### config.mk
export PLATFORM = asap7
export DESIGN_NAME = token_packer
export DESIGN_NICKNAME = d
export VERILOG_FILES = /design/src/rtl/token_packer_pkg.sv /design/src/rtl/token_timeout_ctr.sv /design/src/rtl/token_packer.sv
export SDC_FILE = /design/constraint.sdc
export NUM_CORES = 1
export LEC_CHECK = 0
export BUFFER_PORTS_ARGS = -buffer_cell BUFx2_ASAP7_75t_R
export CAP_MARGIN = 25
export CELL_PAD_IN_SITES_DETAIL_PLACEMENT = 1
export CELL_PAD_IN_SITES_GLOBAL_PLACEMENT = 2
export CORE_MARGIN = 1
export CORE_UTILIZATION = 30
export CORNER = WC
export DETAILED_ROUTE_END_ITERATION = 10
export PLACE_DENSITY_LB_ADDON = 0.1
export RECOVER_POWER = 50
export SYNTH_ARGS = -nofsm -noshare
export SYNTH_HDL_FRONTEND = slang
export SYNTH_SLANG_ARGS = --single-unit
### constraint.sdc
# times in ps, capacitances in fF
create_clock -name i_clk -period 580 [get_ports i_clk]
set_clock_uncertainty 5 [all_clocks]
set_input_delay 58 -clock i_clk [delete_from_list [all_inputs] [get_ports i_clk]]
set_output_delay 58 -clock i_clk [all_outputs]
set_load 5 [all_outputs]
### src/rtl/token_packer_pkg.sv
// ============================================================================
// token_packer_pkg : shared state encoding and character classes
// Rev 1.0
// ============================================================================
`default_nettype none

package token_packer_pkg;

    localparam int CHAR_BITS = 8;

    localparam logic [CHAR_BITS-1:0] c_CHAR_SP  = 8'h20;
    localparam logic [CHAR_BITS-1:0] c_CHAR_CR  = 8'h0D;
    localparam logic [CHAR_BITS-1:0] c_CHAR_LF  = 8'h0A;
    localparam logic [CHAR_BITS-1:0] c_LEGAL_LO = 8'h21;
    localparam logic [CHAR_BITS-1:0] c_LEGAL_HI = 8'h7E;

    typedef enum logic [1:0] {
        ST_IDLE  = 2'd0,
        ST_ACCUM = 2'd1,
        ST_EMIT  = 2'd2
    } state_t;

    function automatic logic is_delim(input logic [CHAR_BITS-1:0] c);
        return (c == c_CHAR_SP) || (c == c_CHAR_CR) || (c == c_CHAR_LF);
    endfunction

    function automatic logic is_legal(input logic [CHAR_BITS-1:0] c);
        return (c >= c_LEGAL_LO) && (c <= c_LEGAL_HI);
    endfunction

endpackage

`default_nettype wire

### src/rtl/token_timeout_ctr.sv
// ============================================================================
// token_timeout_ctr : idle-cycle counter, expires on the last allowed idle cycle
// Rev 1.0
// ============================================================================
`default_nettype none

module token_timeout_ctr #(
    parameter int TIMEOUT_CYCLES = 1000
) (
    input  logic i_clk,
    input  logic i_reset_n,
    input  logic i_clr,
    input  logic i_en,
    output logic o_expire
);

    localparam int W = $clog2(TIMEOUT_CYCLES);
    // Count starts at 0 on the first idle cycle, so the (TIMEOUT_CYCLES-1)th idle cycle sees TIMEOUT_CYCLES-2.
    localparam logic [W-1:0] c_LAST = W'(TIMEOUT_CYCLES - 2);

    logic [W-1:0] cnt_q;

    assign o_expire = i_en && !i_clr && (cnt_q == c_LAST);

    always_ff @(posedge i_clk or negedge i_reset_n) begin
        if (!i_reset_n) begin
            cnt_q <= '0;
        end else if (i_clr) begin
            cnt_q <= '0;
        end else if (i_en) begin
            cnt_q <= cnt_q + 1'b1;
        end
    end

endmodule

`default_nettype wire

### src/rtl/token_packer.sv
// ============================================================================
// token_packer : packs ASCII chars into fixed-width tokens split on delimiters
// Rev 1.0
// ============================================================================
`default_nettype none

module token_packer
    import token_packer_pkg::*;
#(
    parameter int O_A_NUM_BITS   = 24,
    parameter int I_U_NUM_BITS   = 4,
    parameter int TIMEOUT_CYCLES = 1000
) (
    input  logic                    i_clk,
    input  logic                    i_reset_n,
    input  logic                    i_char_vld,
    input  logic [CHAR_BITS-1:0]    i_char,
    output logic                    o_char_rdy,
    input  logic [I_U_NUM_BITS-1:0] i_u,
    output logic                    o_rdy,
    output logic [O_A_NUM_BITS-1:0] o_a,
    output logic [I_U_NUM_BITS-1:0] o_u,
    output logic                    o_trunc,
    output logic                    o_err
);

    localparam logic [7:0] c_N_CHARS = 8'(O_A_NUM_BITS / CHAR_BITS);

    state_t                  state_q;
    logic [O_A_NUM_BITS-1:0] tok_q;
    logic [7:0]              cnt_q;
    logic [I_U_NUM_BITS-1:0] u_tok_q;
    logic                    char_rdy_q;
    logic                    rdy_q;
    logic                    err_q;
    logic                    trunc_q;
    logic [O_A_NUM_BITS-1:0] a_q;
    logic [I_U_NUM_BITS-1:0] u_q;

    logic                    w_accept;
    logic                    w_delim;
    logic                    w_legal;
    logic [O_A_NUM_BITS-1:0] w_tok_shift;
    logic [7:0]              w_cnt_inc;
    logic                    w_timer_en;
    logic                    w_timer_clr;
    logic                    w_expire;

    assign w_accept    = i_char_vld && char_rdy_q;
    assign w_delim     = is_delim(i_char);
    assign w_legal     = is_legal(i_char);
    // Oldest chars fall off the top, leaving the rightmost N chars.
    assign w_tok_shift = (tok_q << CHAR_BITS) | O_A_NUM_BITS'(i_char);
    assign w_cnt_inc   = (cnt_q == 8'hFF) ? cnt_q : cnt_q + 8'd1;
    assign w_timer_en  = (state_q == ST_ACCUM) && !w_accept;
    assign w_timer_clr = (state_q != ST_ACCUM) || w_accept;

    token_timeout_ctr #(
        .TIMEOUT_CYCLES(TIMEOUT_CYCLES)
    ) u_timeout (
        .i_clk    (i_clk),
        .i_reset_n(i_reset_n),
        .i_clr    (w_timer_clr),
        .i_en     (w_timer_en),
        .o_expire (w_expire)
    );

    always_ff @(posedge i_clk or negedge i_reset_n) begin
        if (!i_reset_n) begin
            state_q    <= ST_IDLE;
            tok_q      <= '0;
            cnt_q      <= '0;
            u_tok_q    <= '0;
            char_rdy_q <= 1'b0;
            rdy_q      <= 1'b0;
            err_q      <= 1'b0;
            trunc_q    <= 1'b0;
            a_q        <= '0;
            u_q        <= '0;
        end else begin
            rdy_q      <= 1'b0;
            err_q      <= 1'b0;
            char_rdy_q <= 1'b1;
            case (state_q)
                ST_IDLE: begin
                    if (w_accept && w_legal) begin
                        tok_q   <= w_tok_shift;
                        cnt_q   <= 8'd1;
                        u_tok_q <= i_u;
                        state_q <= ST_ACCUM;
                    end else if (w_accept && !w_delim) begin
                        err_q <= 1'b1;
                    end
                end
                ST_ACCUM: begin
                    if (w_accept && w_legal) begin
                        tok_q <= w_tok_shift;
                        cnt_q <= w_cnt_inc;
                    end else if (w_accept && !w_delim) begin
                        err_q <= 1'b1;
                    end
                    if ((w_accept && w_delim) || w_expire) begin
                        state_q    <= ST_EMIT;
                        rdy_q      <= 1'b1;
                        a_q        <= tok_q;
                        u_q        <= u_tok_q;
                        trunc_q    <= (cnt_q > c_N_CHARS);
                        char_rdy_q <= 1'b0;
                    end
                end
                ST_EMIT: begin
                    state_q <= ST_IDLE;
                    tok_q   <= '0;
                    cnt_q   <= '0;
                end
                default: begin
                    state_q <= ST_IDLE;
                end
            endcase
        end
    end

    assign o_char_rdy = char_rdy_q;
    assign o_rdy      = rdy_q;
    assign o_err      = err_q;
    assign o_trunc    = trunc_q;
    assign o_a        = a_q;
    assign o_u        = u_q;

endmodule

`default_nettype wire

==> key figures, run 1 <==
Floorplan
  • Top-Level Pins: 47
  • Rows: 50
  • Core area: 186 um2
  • Die W: 15.8 um
  • Die footprint: 250 um2
  • Effective utilization at floorplan: 0.309
  • Die height: 15.8 um

Logic synthesis
  • Synth area leaders: DFFASRHQNx1 (53%), AOI21x1 (7.1%), OA21x2 (6.9%)
  • Sequential share of the synthesized area: 0.529
  • FFs w/ async S/R, synth: 1.00
  • Synthesized instance count: 374
  • Top FF cell, synth: DFFASRHQNx1
  • Post-synth cell types: 32
  • Avg Synthesized Cell Area: 0.153 um2
  • Synth top area share: 0.529
  • Warning count from the yosys run: 1
  • Synthesized area: 57.4 um2
  • #FFs+latches synth: 80
  • Leading area contributor after synthesis: DFFASRHQNx1

Drt
  • Via Count: 3784
  • Detailed-route wire length per cell: 2.02 um
  • DR iter-0 viols: 77
  • Drt total wl: 1230 um
  • Vias per cell: 6.22
  • Remaining DRCs: 0
  • Post-DRT Antenna Nets: 0
  • DRT Pass-1 Iters: 3

Clock tree
  • CTS resizes: 0
  • CTS Buf Count: 9
  • CTS tree: built
  • Worst skew pair latency: 92 ps
  • Worst-path clk slew: 34 ps
  • H-tree depth reported by CTS: 3
  • Clock Tree Root: BUFx4
  • Max Root-Sink Buffers: 2
  • Clk sinks: 80

Timing
  • Fin. Hold Viols: 0
  • Slew at the pin closest to its max-slew limit: 469 ps
  • Unrepaired setup endpoints after global routing: no
  • Fin crit share: 0.874
  • Slew HR: -0.464
  • Worst setup margin: 72.8 ps
  • Max-slew violations: 66
  • FMAX: 1.97 GHz
  • TNS Setup: 0 ps
  • Post-route minimum period: 507 ps
  • Final setup fails: 0

Final layout
  • Most frequent cells in the layout: DFFASRHQNx1 (80), TIEHIx1 (80), BUFx2 (66)
  • ANT cells: 0
  • Core Util, Final: 0.367
  • Share of post-route cells with drive strength above 1: 0.283
  • Fin area: 68.2 um2
  • Layout fillers: 1084
  • Total Nets Final: 521
  • Area Overhead vs Synth: 18.9%
  • Non-Filler Instances: 608

Min path
  • Hold EP: tok_q[5]$_DFFE_PN0P_
  • HP Start: i_char[5]
  • Hold Crit Class: input pin to register
  • Min-Delay Path Depth: 3

Critical path
  • Worst Path Arrival: 566 ps
  • Worst path required time: 639 ps
  • Crit Path Max Fanout: 5
  • Worst reg2reg path depth: 6
  • Crit path launch type: register
  • Crit end category: register
  • R2R Path End: cnt_q[2]$_DFFE_PN0P_
  • Reg2Reg Setup Slack: 73 ps
  • Critical R2R Launch: cnt_q[3]$_DFFE_PN0P_
  • CP Class: register to register

Power and ir drop
  • Leakage: 597 nW
  • Peak supply drop: 1.30 mV
  • PD cells: 6580 nW/um2

Placed design
  • Dpl hpwl: 825 um
  • Pre-CTS setup slack: 74.0 ps
  • Cells after DPL: 585
  • Placed cell area: 65.9 um2
  • Port Buf Inserts: 46
  • Final GP Congestion: 0.529

Run
  • Max-cap violations: 0

Global route
  • First-pass GRT wire length: 1980 um
  • Vias in the first global route: 3783
  • Largest net degree at the start of global routing: 66
  • Total track usage: 0.0633
  • Grt ovf: 0

Run status
  • Failing checks: max-slew violations
  • Status: finished, violations left
## per-layer routing
layer | vias to the layer above | track usage | routed length, um
M7 | - | 0 | 0
M6 | 0 | 0 | 0
M5 | 0 | 0.0187 | 32
M4 | 32 | 0.0194 | 65
M3 | 104 | 0.123 | 598
M2 | 2212 | 0.148 | 532
M1 | 1436 | - | -
## layout make-up
| class | count | area [um2] | area share |
|---|---|---|---|
| clock buffer | 13 | 1.55 | 0.0227 |
| inverter | 48 | 2.10 | 0.0308 |
| multi-input combinational | 220 | 22.8 | 0.335 |
| sequential | 80 | 30.3 | 0.445 |
| tap | 100 | 2.92 | 0.0428 |
| tie | 80 | 3.50 | 0.0513 |
| timing repair buffer | 67 | 4.97 | 0.0729 |
## stage by stage
step | power, mW | hold slack [ps]
after floorplan | 0.339 | 24.8
after global placement | 0.373 | 78.0
after detailed placement | 0.375 | 76.2
after CTS | 0.454 | 0.597
after global routing | 0.468 | 3.63
final | 0.449 | 9.38
## synth_stat cells (9+ instances only)
cell,n
AND3x1,14
NOR2x1,9
OR3x1,33
AOI21x1,35
OA21x2,39
AND2x2,9
BUFx2,18
DFFASRHQNx1,80
NAND2x1,10
INVx1,48
OAI21x1,34
AO21x1,10
## critical path: stages (launching register included)
cell and delay [ps]:
DFFASRHQNx1 123, OR5x2 114, OR3x1 51, OR3x2 69, OA21x2 50, AO21x2 50, NAND2x2 15
## worst max path at each step
stage / startpoint / slack [ps] / cells past startpoint / end
3_5_place_dp: cnt_q[1]$_DFFE_PN0P_ / 74 / 6 / cnt_q[2]$_DFFE_PN0P_
4_1_cts: cnt_q[3]$_DFFE_PN0P_ / 72 / 6 / cnt_q[2]$_DFFE_PN0P_
6_report: cnt_q[3]$_DFFE_PN0P_ / 73 / 6 / cnt_q[2]$_DFFE_PN0P_
3_3_place_gp: cnt_q[1]$_DFFE_PN0P_ / 76 / 6 / cnt_q[2]$_DFFE_PN0P_
2_1_floorplan: cnt_q[1]$_DFFE_PN0P_ / 87 / 7 / cnt_q[2]$_DFFE_PN0P_
5_1_grt: state_q[0]$_DFFE_PN0P_ / 55 / 7 / o_a[15]$_DFFE_PN0P_
## logic make-up after synthesis
| group | synth area share |
|---|---|
| flip-flops | 0.529 |
| other | 0.000763 |
| buffers and inverters | 0.0727 |
| AO/OA/AOI/OAI | 0.239 |
| AND/OR/NAND/NOR | 0.153 |
| XOR/XNOR | 0.00559 |
## sequential cells by signal, indices dropped and copies added, names as in the netlist
name,cells
u_timeout.cnt_q,10
o_rdy,1
o_err,1
u_tok_q,4
o_trunc,1
o_u,4
state_q,2
tok_q,24
o_a,24
cnt_q,8
o_char_rdy,1
## repair_timing
item	4_1_cts	5_1_grt
setup buffers	0	0
hold endpoints to repair	7	3
hold buffers	7	3
## where the power goes
group / leakage (nW) / switching (mW) / internal, mW
clock network: 26.6 / 0.0405 / 0.0378
registers: 197 / 0.0314 / 0.165
logic: 374 / 0.0995 / 0.0739
total: 597 / 0.171 / 0.277
Note: power is estimated with default switching activity, not from simulation.
==> inputs of run 2 (changes only) <==
ABC_AREA = 1   (was default)
TNS_END_PERCENT = 10   (was default)
==> run 2 against run 1 <==
- the run now ends clean
- die area up 5.9%
- register-to-register slack lost 17 ps
- via count is 4.0% higher
- cell area rose by 7.2%
- largest cell class unchanged
==> key figures, run 2 <==
Drt
  • Wire length on M2: 532 um (unchanged)
  • Detailed-route wire length per cell: 1.82 um (-9.7%)
  • Drt total wl: 1260 um (+2.4%)
  • Post-DRT Antenna Nets: 0 (unchanged)
  • DRT Pass-1 Iters: 3 (unchanged)
  • M3 Routed Length: 632 um (+5.7%)
  • DR WL M4: 46 um (-29%)
  • DR iter-0 viols: 53 (-31%)
  • Via Count: 3935 (+4.0%)
  • Vias per cell: 5.71 (-8.2%)
  • Remaining DRCs: 0 (unchanged)

Power and ir drop
  • Int Power: 0.236 mW (-15%)
  • Gate power share: 0.410 (+0.023)
  • PD cells: 5660 nW/um2 (-14%)
  • Leakage: 613 nW (+2.6%)
  • Net Sw Frac: 0.428 (+0.0460)
  • Share of total power in sequential cells: 0.386 (-0.052)
  • Peak supply drop: 1.24 mV (-4.4%)
  • Switching power: 0.177 mW (+3.3%)
  • Clk network pwr share: 0.205 (+0.030)

Floorplan
  • Rows: 52 (+4.0%)
  • Die height: 16.3 um (+2.9%)
  • Die footprint: 265 um2 (+5.9%)
  • Effective utilization at floorplan: 0.306 (-0.00261)
  • Top-Level Pins: 47 (unchanged)
  • Die W: 16.3 um (+2.9%)
  • Core area: 200 um2 (+7.7%)

Timing
  • FMAX: 1.91 GHz (-3.3%)
  • Post-route minimum period: 525 ps (+17.4 ps)
  • Final setup fails: 0 (unchanged)
  • Fin. Hold Viols: 0 (unchanged)
  • Worst setup margin: 55.5 ps (-17.4 ps)
  • TNS Setup: 0 ps (unchanged)
  • Slew HR: 0.150 (+0.614)
  • Unrepaired setup endpoints after global routing: no
  • Max-slew violations: 0 (-100%)
  • Slew at the pin closest to its max-slew limit: 272 ps (-197 ps)
  • Fin crit share: 0.904 (+0.0299)

Clock tree
  • Worst-path clk slew: 40 ps (+5 ps)
  • CTS Buf Count: 9 (unchanged)
  • Worst skew pair latency: 94 ps (+2 ps)
  • H-tree depth reported by CTS: 3 (unchanged)
  • Clock Tree Root: BUFx4
  • CTS resizes: 0 (unchanged)
  • Max Root-Sink Buffers: 2 (unchanged)
  • CTS tree: built
  • Clk sinks: 80 (unchanged)

Global route
  • Total track usage: 0.0613 (-0.00194)
  • Gr busiest metal: M2
  • GR Util M4: 0.0132 (-0.00615)
  • First-pass GRT wire length: 2020 um (+2.1%)
  • Vias in the first global route: 3926 (+3.8%)
  • Grt ovf: 0 (unchanged)
  • Largest net degree at the start of global routing: 38 (-42%)
  • Routing usage on M2: 0.137 (-0.0106)
  • M3 Track Usage GR: 0.125 (+0.00207)

Logic synthesis
  • Synth top area share: 0.495 (-0.0335)
  • #FFs+latches synth: 80 (unchanged)
  • FFs w/ async S/R, synth: 1.00 (unchanged)
  • Avg Synthesized Cell Area: 0.140 um2 (-8.6%)
  • Synth area leaders: DFFASRHQNx1 (50%), NAND2x1 (11%), INVx1 (6.6%)
  • Synthesized instance count: 437 (+17%)
  • Top FF cell, synth: DFFASRHQNx1
  • Post-synth cell types: 22 (-31%)
  • Synthesized area: 61.2 um2 (+6.8%)
  • Most frequent cell after synthesis: INVx1
  • Synth top cells by count: INVx1 (93), DFFASRHQNx1 (80), NAND2x1 (76)
  • Leading area contributor after synthesis: DFFASRHQNx1
  • Sequential share of the synthesized area: 0.495 (-0.0335)
  • Warning count from the yosys run: 1 (unchanged)

Final layout
  • Share of post-route cells with drive strength above 1: 0.178 (-0.106)
  • Commonest non-fill, non-tap cell in the layout: INVx1
  • Non-Filler Instances: 689 (+13%)
  • ANT cells: 0 (unchanged)
  • Core Util, Final: 0.365 (-0.00165)
  • Area Overhead vs Synth: 19.3%
  • Total Nets Final: 595 (+14%)
  • Layout fillers: 1236 (+14%)
  • Fin area: 73.1 um2 (+7.2%)
  • Most frequent cells in the layout: INVx1 (94), DFFASRHQNx1 (80), TIEHIx1 (80)

Critical path
  • Slowest CP cell: DFFASRHQNx1
  • Worst path max stage delay: 121 ps (-2 ps)
  • Worst path required time: 640 ps (+2 ps)
  • CP Class: register to register
  • Crit Path Max Fanout: 30 (+25)
  • Crit path launch type: register
  • Crit end category: register
  • Crit-path leading delay family: buffers and inverters
  • Worst Path Arrival: 585 ps (+19 ps)
  • Crit-path cells: INVx1 -> NOR2x2 -> INVx3 -> NOR2x2 -> INVx2 -> NOR3x1 -> AOI21x1 -> BUFx5 -> OAI21x1 -> NAND2x1
  • Cell repeated most along the worst path: NOR2x2
  • Crit path buf inv count: 4 (+4)

Placed design
  • Dpl hpwl: 887 um (+7.5%)
  • Port Buf Inserts: 46 (unchanged)
  • Final GP Congestion: 0.521 (-1.5%)
  • Cells after DPL: 659 (+13%)
  • Placed cell area: 70.4 um2 (+6.7%)
  • Pre-CTS setup slack: 74.1 ps (+0.177 ps)

Min path
  • Hold Crit Class: input pin to register

Run
  • Max-cap violations: 0 (unchanged)

Run status
  • Status: finished clean
-- run 2: cell count changes after synthesis, sizes merged, moves of 5 or more --
cell	before	now
NOR2	9	39
INV	48	97
NAND2	11	76
BUF	25	15
AOI21	35	16
NAND3	2	9
OA21	39	4
OR2	5	0
AO22	0	23
OR3	34	2
NOR3	0	6
-- run 2: kinds of logic (layout without fill, tap and decap cells) --
kind of cell / count (synthesis) / count (layout) / synth area share
other: 1 / 80 / 0.000714
DFF: 80 / 80 / 0.495
AOI/OAI and AO/OA: 86 / 86 / 0.163
and+or+nand+nor: 158 / 158 / 0.247
buffers and inverters: 112 / 181 / 0.0936
-- run 2: path summary, 6_finish.rpt --
path | endpoint | slack, ps | from | cells past startpoint
min | u_tok_q[2]$_DFFE_PN0P_ | 10 | i_u[2] | 3
max in group asynchronous | tok_q[12]$_DFFE_PN0P_ | 314 | i_reset_n | 4
min in group asynchronous | u_timeout.cnt_q[4]$_DFF_PN0_ | 48 | i_reset_n | 3
min reg2reg | u_timeout.cnt_q[8]$_DFF_PN0_ | 82 | u_timeout.cnt_q[8]$_DFF_PN0_ | 1
max reg2reg | o_a[22]$_DFFE_PN0P_ | 55 | state_q[1]$_DFFE_PN0P_ | 10
max | o_a[22]$_DFFE_PN0P_ | 55 | state_q[1]$_DFFE_PN0P_ | 10
-- run 2: layer usage --
layer	share of wire	vias to the layer above
M7	0	-
M6	0	0
M5	0.035	0
M4	0.037	44
M3	0.50	103
M2	0.42	2236
M1	-	1552
-- run 2: area by class of cell --
type                            instances  area [um2]  share of cell area
Clock buffer                           11        1.33              0.0182
Clock inverter                          5       0.452             0.00619
Inverter                               97        4.30              0.0589
Multi-Input combinational cell        244        25.1               0.343
Sequential cell                        80        30.3               0.415
Tap cell                              104        3.03              0.0415
Tie cell                               80        3.50              0.0479
Timing Repair Buffer                   68        5.06              0.0692
-- run 2: repair_timing --
item	4_1_cts	5_1_grt
endpoints found under the hold margin	48	0
setup buffers	0	0
hold buffers	14	0
-- run 2: power groups by stage --
stage | combinational [mW] | clock [mW] | sequential (mW)
6_report | 0.169 | 0.0846 | 0.159
5_1_grt | 0.181 | 0.0905 | 0.161
4_1_cts | 0.172 | 0.0869 | 0.160
3_5_place_dp | 0.170 | 0 | 0.163
3_3_place_gp | 0.170 | 0 | 0.163
2_1_floorplan | 0.140 | 0 | 0.161
-- run 2: stage by stage --
step / power (mW) / hold WS [ps]
floorplan: 0.300 / 24.8
global placement: 0.332 / 83.2
detailed placement: 0.333 / 82.9
CTS: 0.419 / 4.42
global route: 0.432 / 2.68
finish: 0.413 / 10.4
-- run 2: worst reg2reg max path, delay by kind of cell (launching register included) --
| family | cells | stage delay [ps] |
|---|---|---|
| compound gates | 2 | 62 |
| buf+inv | 4 | 184 |
| flops | 1 | 120 |
| simple gates | 4 | 125 |
==> inputs of run 3 (changes only) <==
clock period = 680 ps   (was 580 ps; I/O delays follow)
==> run 3 against run 2 <==
- the flow now finishes with violations (max-slew violations)
- register-to-register slack improved by 56 ps
- sequential cell count stayed put
- worst hold slack lost 2.0 ps
- die area is the same
- fmax shrank 7.7%
- sequential power decreased by 14%
- non-clock buffer count decreased by 8
- highest routed layer unchanged
==> key figures, run 3 (synthesis gave the netlist of run 2 again) <==
Placed design
  • Pre-CTS setup slack: 176 ps (+101 ps)
  • Dpl hpwl: 859 um (-3.1%)
  • Port Buf Inserts: 46 (unchanged)
  • Final GP Congestion: 0.515 (-1.1%)

Global route
  • Vias in the first global route: 3944 (+0.46%)
  • First-pass GRT wire length: 1980 um (-1.6%)
  • Total track usage: 0.0594 (-0.00191)
  • Grt ovf: 0 (unchanged)
  • Largest net degree at the start of global routing: 53 (+39%)

Run status
  • Failing checks: max-slew violations
  • Status: finished, violations left

Drt
  • Remaining DRCs: 0 (unchanged)
  • Post-DRT Antenna Nets: 0 (unchanged)
  • DR WL M4: 52 um (+13%)
  • DR iter-0 viols: 18 (-66%)
  • Wire length on M2: 523 um (-1.7%)
  • M3 Routed Length: 601 um (-4.9%)
  • Vias per cell: 5.79 (+1.4%)
  • DRT Pass-1 Iters: 2 (-1)
  • Detailed-route wire length per cell: 1.79 um (-1.8%)
  • Drt total wl: 1220 um (-2.9%)
  • Via Count: 3942 (+0.18%)

Critical path
  • Cell repeated most along the worst path: INVx1
  • Slowest CP cell: DFFASRHQNx1
  • Worst path required time: 740 ps (+100 ps)
  • Crit end category: register
  • CP Class: register to register
  • Worst Path Arrival: 628 ps (+43 ps)
  • Crit path launch type: register
  • Worst reg2reg path depth: 10 (unchanged)
  • Crit-path cells: INVx1 -> NOR2x2 -> INVx1 -> NOR2x1 -> INVx2 -> NOR3x1 -> AOI21x1 -> BUFx5 -> OAI21x1 -> NAND2x1
  • Reg2Reg Setup Slack: 112 ps (+56 ps)
  • Crit Path Max Fanout: 30 (unchanged)
  • Worst path max stage delay: 120 ps (about the same)

Run
  • Max-cap violations: 0 (unchanged)

Min path
  • Hold Crit Class: input pin to register
  • Min-Delay Path Depth: 2 (-1)

Floorplan
  • Core area: 200 um2 (unchanged)
  • Top-Level Pins: 47 (unchanged)
  • Die height: 16.3 um (unchanged)
  • Die footprint: 265 um2 (unchanged)
  • Die W: 16.3 um (unchanged)
  • Rows: 52 (unchanged)
  • Effective utilization at floorplan: 0.306 (unchanged)

Clock tree
  • CTS tree: built
  • Worst-path clk slew: 40 ps (about the same)
  • CTS Buf Count: 9 (unchanged)
  • CTS resizes: 0 (unchanged)
  • Setup bufs post-CTS: 0 (unchanged)
  • Clk sinks: 80 (unchanged)
  • Worst skew pair latency: 94 ps (about the same)
  • H-tree depth reported by CTS: 3 (unchanged)
  • Clock Tree Root: BUFx4
  • Hold_buf cts: 7 (-7)
  • Max Root-Sink Buffers: 2 (unchanged)

Final layout
  • Total Nets Final: 587 (-1.3%)
  • Share of post-route cells with drive strength above 1: 0.163 (-0.0149)
  • Core Util, Final: 0.362 (-0.00328)
  • Commonest non-fill, non-tap cell in the layout: INVx1
  • ANT cells: 0 (unchanged)
  • Area Overhead vs Synth: 18.3%
  • Most frequent cells in the layout: INVx1 (95), DFFASRHQNx1 (80), TIEHIx1 (80)

Power and ir drop
  • Net Sw Frac: 0.429 (+0.000766)
  • Share of total power in sequential cells: 0.388 (+0.002)
  • Peak supply drop: 1.16 mV (-7.0%)
  • PD cells: 4840 nW/um2 (-15%)
  • Gate power share: 0.409 (about the same)
  • Switching power: 0.150 mW (-15%)
  • Leakage: 603 nW (-1.6%)
  • Clk network pwr share: 0.204 (about the same)
  • Int Power: 0.199 mW (-15%)

Timing
  • Final setup fails: 0 (unchanged)
  • FMAX: 1.76 GHz (-7.7%)
  • Worst setup margin: 112 ps (+56.5 ps)
  • Fin crit share: 0.835 (-0.0690)
  • Fin. Hold Viols: 0 (unchanged)
  • Slew HR: -0.153 (-0.304)
  • TNS Setup: 0 ps (unchanged)
  • Post-route minimum period: 568 ps (+43.5 ps)
  • Unrepaired setup endpoints after global routing: no
  • Slew at the pin closest to its max-slew limit: 369 ps (+97.2 ps)
  • Max-slew violations: 53 (+53)
## run 3: area by class of cell
cell class                      instances  area (um2)
Tap cell                              104        3.03
Clock inverter                          5       0.467
Inverter                               97        4.27
Timing Repair Buffer                   60        4.51
Sequential cell                        80        30.3
Fill cell                            1212         128
Clock buffer                           11        1.30
Multi-Input combinational cell        244        25.0
Tie cell                               80        3.50
## run 3: path summary, 6_finish.rpt
path                                   startpoint                endpoint
max                        state_q[1]$_DFFE_PN0P_     o_a[14]$_DFFE_PN0P_
min                                     i_char[5]    tok_q[5]$_DFFE_PN0P_
max reg2reg                state_q[1]$_DFFE_PN0P_     o_a[14]$_DFFE_PN0P_
min reg2reg                  tok_q[7]$_DFFE_PN0P_    tok_q[7]$_DFFE_PN0P_
max in group asynchronous               i_reset_n  u_tok_q[2]$_DFFE_PN0P_
min in group asynchronous               i_reset_n      o_a[4]$_DFFE_PN0P_
## run 3: power by group through the flow
stage                     Combinational (mW)  Clock, mW  Sequential (mW)
after global placement                 0.144          0            0.139
after CTS                              0.146     0.0739            0.136
after global routing                   0.152     0.0773            0.137
after detailed placement               0.145          0            0.139
final                                  0.143     0.0713            0.136
after floorplan                        0.119          0            0.137
## run 3: per-stage QoR
stage | hold WS [ps] | power [mW] | area, um2 | cells
2_1_floorplan | 34.8 | 0.256 | 64.7 | 516
3_3_place_gp | 82.7 | 0.283 | 70.1 | 655
3_5_place_dp | 83.3 | 0.284 | 70.1 | 655
4_1_cts | 0.779 | 0.356 | 72.4 | 678
5_1_grt | 2.74 | 0.367 | 72.4 | 681
6_report | 8.44 | 0.350 | 72.4 | 681
## run 3: worst max-delay path, delay by kind of cell (launching register included)
kind,cells,cell delay (ps)
DFF,1,120
AOI/OAI and AO/OA,2,55
buffers and inverters,4,197
and+or+nand+nor,4,148
## run 3: metal layers
layer / track usage / vias up / share of wire
M1: - / 1536 / -
M2: 0.135 / 2265 / 0.43
M3: 0.119 / 98 / 0.49
M4: 0.0147 / 43 / 0.043
M5: 0.0218 / 0 / 0.034
M6: 0 / 0 / 0
M7: 0 / - / 0
